File: src/rtl/tft_pixel_streamer.sv
// ILI9341 4-wire SPI frame writer: address-window header followed by
// LCD_W*LCD_H RGB565 pixels pulled one at a time from the renderer.
module tft_pixel_streamer #(
  parameter int unsigned CLK_DIV    = 2,
  parameter int unsigned LCD_W      = 240,
  parameter int unsigned LCD_H      = 320,
  parameter int unsigned GAP_CYC    = 16,
  parameter int unsigned CONTINUOUS = 0
) (
  input  logic        clk,
  input  logic        reset,
  input  logic        start,
  input  logic [15:0] pixel_color,
  output logic        framebufferClk,
  output logic        tft_cs,
  output logic        tft_dc,
  output logic        tft_sck,
  output logic        tft_mosi,
  output logic        busy,
  output logic        frame_done
);

  localparam int unsigned NPIX     = LCD_W * LCD_H;
  localparam int unsigned DIV_W    = (CLK_DIV > 1) ? $clog2(CLK_DIV) : 1;
  localparam logic [DIV_W-1:0] DIV_LAST = DIV_W'(CLK_DIV - 1);
  localparam logic [15:0] XEND     = 16'(LCD_W - 1);
  localparam logic [15:0] YEND     = 16'(LCD_H - 1);
  localparam logic [16:0] PIX_LAST = 17'(NPIX - 1);
  localparam logic [15:0] GAP_LAST = (GAP_CYC == 0) ? 16'd0 : 16'(GAP_CYC - 1);

  typedef enum logic [2:0] {S_IDLE, S_HEADER, S_PIXELS, S_GAP, S_DONE} state_t;

  state_t            r_state;
  state_t            w_state_nxt;
  logic [DIV_W-1:0]  r_div;
  logic [3:0]        r_bit;
  logic [3:0]        r_byte;
  logic [16:0]       r_pix;
  logic [15:0]       r_gap;
  logic [15:0]       r_shift;
  logic              r_cs, r_dc, r_sck, r_mosi, r_fb, r_busy, r_done;
  logic              w_half_end, w_bit_end, w_unit_last;
  logic [3:0]        w_hdr_idx;
  logic [8:0]        w_hdr_next;

  // Header table entry as {dc, byte}
  function automatic logic [8:0] hdr_word(input logic [3:0] idx);
    case (idx)
      4'd0:    hdr_word = {1'b0, 8'h2A};
      4'd3:    hdr_word = {1'b1, XEND[15:8]};
      4'd4:    hdr_word = {1'b1, XEND[7:0]};
      4'd5:    hdr_word = {1'b0, 8'h2B};
      4'd8:    hdr_word = {1'b1, YEND[15:8]};
      4'd9:    hdr_word = {1'b1, YEND[7:0]};
      4'd10:   hdr_word = {1'b0, 8'h2C};
      default: hdr_word = {1'b1, 8'h00};
    endcase
  endfunction

  assign w_half_end  = (r_div == DIV_LAST);
  assign w_bit_end   = w_half_end & r_sck;
  assign w_unit_last = (r_state == S_HEADER) ? (r_bit == 4'd7) : (r_bit == 4'd15);
  assign w_hdr_idx   = (r_state == S_HEADER) ? (r_byte + 4'd1) : 4'd0;
  assign w_hdr_next  = hdr_word(w_hdr_idx);

  // State register
  always_ff @(posedge clk or posedge reset) begin
    if (reset) r_state <= S_IDLE;
    else       r_state <= w_state_nxt;
  end

  // Next-state decode
  always_comb begin
    w_state_nxt = r_state;
    case (r_state)
      S_IDLE:   if (start) w_state_nxt = S_HEADER;
      S_HEADER: if (w_bit_end && w_unit_last && r_byte == 4'd10) w_state_nxt = S_PIXELS;
      S_PIXELS: if (w_bit_end && w_unit_last && r_pix == PIX_LAST) w_state_nxt = S_GAP;
      S_GAP:    if (r_gap == GAP_LAST) w_state_nxt = S_DONE;
      S_DONE:   w_state_nxt = (CONTINUOUS != 0) ? S_HEADER : S_IDLE;
      default:  w_state_nxt = S_IDLE;
    endcase
  end

  // Registered outputs, bit timing and shift datapath
  always_ff @(posedge clk or posedge reset) begin
    if (reset) begin
      r_div   <= '0;
      r_bit   <= '0;
      r_byte  <= '0;
      r_pix   <= '0;
      r_gap   <= '0;
      r_shift <= '0;
      r_cs    <= 1'b1;
      r_dc    <= 1'b1;
      r_sck   <= 1'b0;
      r_mosi  <= 1'b0;
      r_fb    <= 1'b0;
      r_busy  <= 1'b0;
      r_done  <= 1'b0;
    end else begin
      r_fb   <= 1'b0;
      r_done <= 1'b0;
      case (r_state)
        S_IDLE: begin
          if (start) begin
            r_cs    <= 1'b0;
            r_busy  <= 1'b1;
            r_byte  <= w_hdr_idx;
            r_shift <= {w_hdr_next[7:0], 8'h00};
            r_mosi  <= w_hdr_next[7];
            r_dc    <= w_hdr_next[8];
            r_bit   <= '0;
            r_div   <= '0;
            r_sck   <= 1'b0;
          end
        end
        S_HEADER, S_PIXELS: begin
          r_div <= w_half_end ? '0 : r_div + DIV_W'(1);
          if (w_half_end && !r_sck) r_sck <= 1'b1;
          if (w_bit_end) begin
            r_sck <= 1'b0;
            if (!w_unit_last) begin
              r_bit   <= r_bit + 4'd1;
              r_shift <= r_shift << 1;
              r_mosi  <= r_shift[14];
            end else if (w_state_nxt == S_GAP) begin
              r_cs   <= 1'b1;
              r_mosi <= 1'b0;
              r_gap  <= '0;
              r_pix  <= '0;
            end else if (w_state_nxt == S_HEADER) begin
              r_byte  <= w_hdr_idx;
              r_shift <= {w_hdr_next[7:0], 8'h00};
              r_mosi  <= w_hdr_next[7];
              r_dc    <= w_hdr_next[8];
              r_bit   <= '0;
            end else begin
              // New pixel: capture the renderer's current colour and advance it
              r_shift <= pixel_color;
              r_mosi  <= pixel_color[15];
              r_dc    <= 1'b1;
              r_fb    <= 1'b1;
              r_bit   <= '0;
              r_pix   <= (r_state == S_PIXELS) ? r_pix + 17'd1 : '0;
            end
          end
        end
        S_GAP: r_gap <= r_gap + 16'd1;
        S_DONE: begin
          r_done <= 1'b1;
          if (CONTINUOUS != 0) begin
            r_cs    <= 1'b0;
            r_byte  <= w_hdr_idx;
            r_shift <= {w_hdr_next[7:0], 8'h00};
            r_mosi  <= w_hdr_next[7];
            r_dc    <= w_hdr_next[8];
            r_bit   <= '0;
            r_div   <= '0;
            r_sck   <= 1'b0;
          end else begin
            r_busy <= 1'b0;
          end
        end
        default: ;
      endcase
    end
  end

  assign framebufferClk = r_fb;
  assign tft_cs         = r_cs;
  assign tft_dc         = r_dc;
  assign tft_sck        = r_sck;
  assign tft_mosi       = r_mosi;
  assign busy           = r_busy;
  assign frame_done     = r_done;

endmodule

File: config.mk
export PLATFORM = ihp-sg13g2
export DESIGN_NAME = tft_pixel_streamer
export DESIGN_NICKNAME = d
export VERILOG_FILES = /design/src/rtl/tft_pixel_streamer.sv
export SDC_FILE = /design/constraint.sdc
export NUM_CORES = 1
export LEC_CHECK = 0
export ABC_CLOCK_PERIOD_IN_PS = 4100
export CORE_ASPECT_RATIO = 2
export CORE_MARGIN = 24
export CORE_UTILIZATION = 30
export CTS_CLUSTER_DIAMETER = 120
export DETAILED_ROUTE_END_ITERATION = 12
export DONT_BUFFER_PORTS = 1
export GPL_TIMING_DRIVEN = 0
export PLACE_DENSITY = 0.41
export SKIP_LAST_GASP = 1
export SLEW_MARGIN = 15
export SYNTH_ARGS = -nofsm -noshare
export SYNTH_HDL_FRONTEND = slang
export SYNTH_SLANG_ARGS = --single-unit
File: constraint.sdc
create_clock -name clk -period 4.1 [get_ports clk]
set_input_delay 0.205 -clock clk [delete_from_list [all_inputs] [get_ports clk]]
set_output_delay 0.205 -clock clk [all_outputs]
set_load 0.05 [all_outputs]
==> results.ini, run 1 <==
[critical_path]
cp_max_fo=8
critPathArrivalTime_ns=2.47
start_kind=flop
end_kind=flop
reg2reg_depth=9
required_ns=4.26
reg2reg_slack_ns=1.80
crit_type=flop to flop

[clock_network]
htree_levels=4
tritoncts=built
postCtsSetupRepairBufs=0
clkTransAtPathRegs_ns=0.03
clock_latency_ns=0.30
cts-root-buf=buf_8
cts_buffers=17
clockBufferDepth=2
cts_resized=0
clock-sinks=67
cts_hold_buf=0

[logic_synthesis]
ys_ff_latch=67
synthCells=423
yosysUniqueCellTypes=30
synth_area_um2=6670
synth_nets=442
ys_seq_area_share_pct=49.2
ys.warnings.count=1
synth_area_per_cell_um2=15.8

[final_layout]
finalNetCount=491
drive_above_1_share_pct=7.25
diodes=0
syn2layout_area_growth_pct=15.6
final_common_cell=dfrbpq_1
final_cell_mix=67 x dfrbpq_1, 63 x o21ai_1, 42 x nor2_1

[sta]
slew_headroom_pct=76.1
tightest_slew_ns=0.599
fin_tns_setup_ns=0
max_freq_mhz=434
post-route-period-util_pct=56.1
min_period_ns=2.30
finalSetupViolations=0
slew_viol_final=0
fanout_violations=1
layout_setup_ws_ns=1.80
rsz0062_at_grt=false
skew_ns=0.00648
hold_viol_final=0

[place]
dp_slack_ns=1.72
io_buffer_count=0
gp_congestion=0.477
place_hpwl_um=11700

[worst_hold_path]
worstHoldPathType=input pin to flop
hold_path_depth=2

[pwr]
ir_drop_uv=3390
pwr_density_cell_nw_per_um2=324
p_leak_nw=918

[detailed_routing]
postRouteAntennaNets=0
first_pass_iters=4
wirelength_um=15200
drtIter0Drc=168
dr_total_vias=3262
viasPerCell=6.75
routedWlPerCell_um=31.4
drcViolationCount=0

[floorplanning]
fp.coreArea_um2=21900
die_width_um=153
core.rowCount=55
tap_cells=0
io_pins=26
dieHeight_um=259
initial_core_util_pct=30.5
dieArea_um2=39700

[outcome]
violations=max-fanout violations
status=finished with violations

[global_route]
antenna_found_initial=0
grt_usage_pct=5.59
grt_pass1_vias=3249
grt_first_pass_wirelength_um=23700
grt_max_degree=17
overflow=0

[job]
drv_cap=0

-- power breakdown --
group	internal, mW	total, mW	switching (mW)
sequential	1.04	1.13	0.0908
combinational	0.198	0.525	0.327
clock	0.593	0.846	0.252
-- through the flow --
stage,util (%),instance area (um2),total power [mW],instances,hold slack (ns)
6_report,35.3,7710,2.50,483,0.0238
5_1_grt,35.3,7710,2.63,483,0.00399
4_1_cts,35.3,7710,2.52,483,0.00426
3_5_place_dp,31.5,6890,1.66,453,0.277
3_3_place_gp,30.5,6670,1.62,423,0.274
2_1_floorplan,-,6670,1.48,423,0.260
-- worst paths after layout --
check                                       start                     end
max                           tft_sck$_DFFE_PP0P_  r_shift[1]$_DFFE_PP0P_
min                               pixel_color[15]    tft_mosi$_DFFE_PP0P_
max reg2reg                   tft_sck$_DFFE_PP0P_  r_shift[1]$_DFFE_PP0P_
min reg2reg                r_shift[7]$_DFFE_PP0P_  r_shift[7]$_DFFE_PP0P_
max in group asynchronous                   reset    r_bit[2]$_DFFE_PP0P_
min in group asynchronous                   reset    r_pix[2]$_DFFE_PP0P_
-- routing by layer --
layer | part of all wire [%] | vias up | routed length [um] | GRT usage [%]
Metal5 | 0.073 | - | 11 | 0
Metal4 | 1.4 | 2 | 205 | 0
Metal3 | 36 | 64 | 5490 | 7.15
Metal2 | 62 | 1536 | 9440 | 16.4
Metal1 | - | 1660 | - | -
-- state kept, by name (all words and copies together) (netlist names) --
name            flops
busy                1
r_byte              4
r_bit               4
r_shift            15
r_pix              17
framebufferClk      1
r_state             3
frame_done          1
tft_cs              1
tft_mosi            1
r_div               1
tft_dc              1
r_gap              16
tft_sck             1
-- cells by family after synthesis --
family          share of synthesized area, %
compound gates                          15.7
simple gates                            24.9
flops                                   49.2
mux                                     1.90
xor+xnor                                3.26
buf+inv                                 5.06
-- cells in the mapped netlist (all sizes together) --
cell | count | share of area, %
or2 | 1 | 0.14
a22oi | 14 | 2.3
or4 | 1 | 0.22
buf | 23 | 3.4
a21o | 3 | 0.57
and3 | 4 | 0.76
xor2 | 9 | 2.0
nand2b | 14 | 1.9
o21ai | 63 | 8.6
nand3b | 6 | 1.1
xnor2 | 6 | 1.3
nor2b | 14 | 1.9
and2 | 12 | 1.6
nand3 | 17 | 2.3
nor2 | 42 | 4.6
inv | 20 | 1.6
nor4 | 11 | 2.1
nand2 | 38 | 4.1
mux2 | 7 | 1.9
and4 | 4 | 0.87
a21oi | 19 | 2.6
nor3 | 8 | 1.2
dfrbpq | 67 | 49
nand4 | 12 | 2.0
a221oi | 8 | 1.7
-- cell type report --
class,count,area (um2)
plain buffers,23,229
flip-flops and latches,67,3280
multi-input cells,313,3050
clock inverters,13,70.8
repair buffers,30,218
inverters,20,109
fillers,1442,14100
clock buffers,17,749
-- critical path, stage by stage, from the launching register on --
cell and delay (ns):
dfrbpq_1 0.38, and2_1 0.23, nand2_1 0.08, a221oi_1 0.52
nand2b_1 0.24, buf_8 0.13, buf_1 0.18, buf_8 0.13
buf_1 0.15, o21ai_1 0.12
Note: power is estimated with default switching activity, not from simulation.
==> inputs of run 2 (changes only) <==
Settings changed: ABC_AREA set to 1, ABC_CLOCK_PERIOD_IN_PS 4100 to 2000, PLACE_DENSITY 0.41 to 0.43.
Clock period 4.1 ns to 2 ns, I/O delays scaled along.
==> run 2 against run 1 <==
  * The run still ends with max-fanout violations unresolved
  * Global-route usage shrank 0.29 points
  * Critical path depth up 7
  * Combinational power grew to 2.7 times the previous value
  * Sequential power increased by 120%
  * Sequential cell count did not move
  * Design area grew 4.2%
  * Critical endpoint is now r_pix[1]$_DFFE_PP0P_
==> results.ini, run 2 <==
[logic_synthesis]
synth_area_per_cell_um2=13.8  ; was 15.8 um2
yosysUniqueCellTypes=27  ; was 30
synthCells=489  ; was 423
synth_area_um2=6740  ; was 6670 um2
ys_dominant_reg_cell=dfrbpq_1  ; unchanged
synth_most_common_cell=nand2_1  ; was dfrbpq_1
ys_ff_latch=67  ; unchanged
ys.warnings.count=1  ; unchanged
ys_top_cells_by_area=dfrbpq_1 49%, nand2_1 10%, a21oi_1 5.9%  ; was dfrbpq_1 49%, o21ai_1 8.6%, nor2_1 4.6%
ys_seq_area_share_pct=48.7  ; was 49.2%
synthTopCellsByCount=96 x nand2_1, 70 x inv_1, 67 x dfrbpq_1  ; was 67 x dfrbpq_1, 63 x o21ai_1, 42 x nor2_1
yosys.area.top_type=dfrbpq_1  ; unchanged
synth_nets=508  ; was 442
yosysTopAreaCellShare_pct=48.7  ; was 49.2%

[final_layout]
final_cells=562  ; was 483
final_cell_mix=96 x nand2_1, 83 x inv_1, 67 x dfrbpq_1  ; was 67 x dfrbpq_1, 63 x o21ai_1, 42 x nor2_1
diodes=0  ; unchanged
final_common_cell=nand2_1  ; was dfrbpq_1
drive_above_1_share_pct=9.79  ; was 7.25%
fin_util_pct=36.6  ; was 35.3%
reg_top3=r_pix (17), r_gap (16), r_shift (15)  ; unchanged
syn2layout_area_growth_pct=19.2  ; was 15.6%
largest_reg_flops=17  ; unchanged
regMostFlops=r_pix  ; unchanged
finalNetCount=570  ; was 491

[pwr]
ir_drop_uv=11000  ; was 3390 uV
pwr_density_cell_nw_per_um2=699  ; was 324 nW/um2
clock_power_share_pct=30.9  ; was 33.9%
p_sw_share_pct=28.8  ; was 26.8%
switching_power_mw=1.62  ; was 670 uW
p_leak_nw=904  ; was 918 nW
internal-power_mw=4.00  ; was 1.83 mW
seqPwrFrac_pct=44.1  ; was 45.1%
combPwrFrac_pct=25.0  ; was 21.0%

[critical_path]
start_kind=flop  ; unchanged
cp_slowest_stage_delay_ns=0.17  ; was 0.52 ns
critPathArrivalTime_ns=1.97  ; was 2.47 ns
cpMaxStageDelayCell=dfrbpq_1  ; was a221oi_1
worst_r2r_startpoint=r_state[1]$_DFF_PP0_  ; was tft_sck$_DFFE_PP0P_
required_ns=2.18  ; was 4.26 ns
end_kind=flop  ; unchanged
timing.critical_path.mode_cell=nand2_2
crit_type=flop to flop  ; unchanged
cp-startpoint=r_state[1]$_DFF_PP0_  ; was tft_sck$_DFFE_PP0P_
crit_chain=buf_4 -> nor2_2 -> nand2_2 -> nand2_2 -> nand3_1 -> nor2b_2 -> nand2_1 -> nand2_1 -> nand2_2 -> inv_4 -> nand3_1 -> buf_2 -> buf_4 -> buf_1 -> a21oi_1 -> nor2_1  ; was and2_1 -> nand2_1 -> a221oi_1 -> nand2b_1 -> buf_8 -> buf_1 -> buf_8 -> buf_1 -> o21ai_1
cp_max_fo=8  ; unchanged

[floorplanning]
core.rowCount=55  ; unchanged
initial_core_util_pct=30.7  ; was 30.5%
dieHeight_um=260  ; was 259 um
dieArea_um2=40000  ; was 39700 um2
fp.coreArea_um2=22000  ; was 21900 um2
die_width_um=154  ; was 153 um
tap_cells=0  ; unchanged
io_pins=26  ; unchanged

[global_route]
grt_first_pass_wirelength_um=23100  ; was 23700 um
grt_usage_pct=5.30  ; was 5.59%
grt_pass1_vias=3349  ; was 3249
grt_max_degree=17  ; unchanged
antenna_found_initial=0  ; unchanged
overflow=0  ; unchanged

[detailed_routing]
drtIter0Drc=173  ; was 168
postRouteAntennaNets=0  ; unchanged
drcViolationCount=0  ; unchanged
first_pass_iters=4  ; unchanged
dr_total_vias=3310  ; was 3262
routedWlPerCell_um=26.3  ; was 31.4 um
wirelength_um=14800  ; was 15200 um
viasPerCell=5.89  ; was 6.75

[sta]
min_period_ns=1.79  ; was 2.30 ns
tightest_slew_ns=0.325  ; was 0.599 ns
post-route-period-util_pct=89.6  ; was 56.1%
finalSetupViolations=0  ; unchanged
skew_ns=0.00886  ; was 0.00648 ns
layout_setup_ws_ns=0.208  ; was 1.80 ns
fanout_violations=1  ; unchanged
slew_headroom_pct=87.0  ; was 76.1%
slew_viol_final=0  ; unchanged
hold_viol_final=0  ; unchanged
max_freq_mhz=558  ; was 434 MHz
rsz0062_at_grt=false  ; unchanged

[place]
io_buffer_count=0  ; unchanged
gp_congestion=0.490  ; was 0.477
place_hpwl_um=11500  ; was 11700 um
dp.cells=512  ; was 453
dp_slack_ns=-0.158  ; was 1.72 ns

[worst_hold_path]
min_from=pixel_color[8]  ; was pixel_color[15]
worstHoldPathType=input pin to flop  ; unchanged

[clock_network]
htree_levels=4  ; unchanged
clockBufferDepth=2  ; unchanged
tritoncts=built  ; unchanged
clock_latency_ns=0.30  ; about the same
cts_buffers=17  ; unchanged
cts-root-buf=buf_8  ; unchanged
clkTransAtPathRegs_ns=0.03  ; about the same
clock-sinks=67  ; unchanged

[outcome]
status=finished with violations  ; unchanged
violations=max-fanout violations  ; unchanged

[job]
drv_cap=0  ; unchanged

run 2: cell type report:
class,count,area [um2]
Clock buffer,17,749
Multi-Input combinational cell,332,2870
Buffer,15,156
Inverter,75,435
Fill cell,1457,13900
Timing Repair Buffer,43,470
Clock inverter,13,70.8
Sequential cell,67,3280
run 2: what timing repair did:
item / CTS / global route
resized for setup: 2 / 7
cloned: 0 / 0
setup buffers: 5 / 1
pin swaps: 2 / 0
setup endpoints to repair: 16 / 31
endpoints found under the hold margin: 14 / 0
hold buffers: 14 / 0
run 2: power groups by stage:
stage,Sequential [mW],Combinational (mW),Clock (mW)
after floorplan,2.45,0.963,0
after global placement,2.50,1.30,0
after detailed placement,2.49,1.35,0
after CTS,2.48,1.42,1.77
after global routing,2.51,1.59,1.83
final,2.48,1.40,1.74
run 2: cell families (layout without fill, tap and decap cells):
group	after synthesis	in the layout	synth area share (%)
xor+xnor	3	3	0.646
mux	1	1	0.269
simple gates	238	238	29.0
compound gates	90	90	12.6
buf+inv	90	163	8.75
flops	67	67	48.7
run 2: worst paths after layout:
| path | depth (start not counted) | slack [ns] | endpoint |
|---|---|---|---|
| worst max register to register | 16 | 0.21 | r_pix[1]$_DFFE_PP0P_ |
| max in group asynchronous | 5 | 1.04 | r_shift[13]$_DFFE_PP0P_ |
| min in group asynchronous | 3 | 0.36 | r_pix[9]$_DFFE_PP0P_ |
| worst min register to register | 2 | 0.28 | r_pix[2]$_DFFE_PP0P_ |
| worst max-delay path | 16 | 0.21 | r_pix[1]$_DFFE_PP0P_ |
| worst min-delay path | 3 | 0.05 | r_shift[8]$_DFFE_PP0P_ |
run 2: routing by layer:
metal	GRT usage (%)	wire, um	vias up
Metal1	-	-	1774
Metal3	6.48	5080	56
Metal2	15.7	9330	1480
Metal4	0.0447	359	0
Metal5	0	0	-
run 2: stage by stage:
stage | hold slack, ns | instance area (um2) | power (mW) | TNS (ns)
4_1_cts | 0.0194 | 8000 | 5.67 | 0
5_1_grt | 0.0502 | 8040 | 5.93 | 0
6_report | 0.0492 | 8040 | 5.62 | 0
3_5_place_dp | 0.213 | 6910 | 3.85 | -1.53
2_1_floorplan | 0.203 | 6740 | 3.42 | 0
3_3_place_gp | 0.211 | 6740 | 3.80 | -2.41
run 2: worst max-delay path, delay by kind of cell, from the launching register on:
family	cells	cell delay [ns]
buffers and inverters	5	0.57
DFF	1	0.17
AOI/OAI and AO/OA	1	0.11
and+or+nand+nor	10	0.84
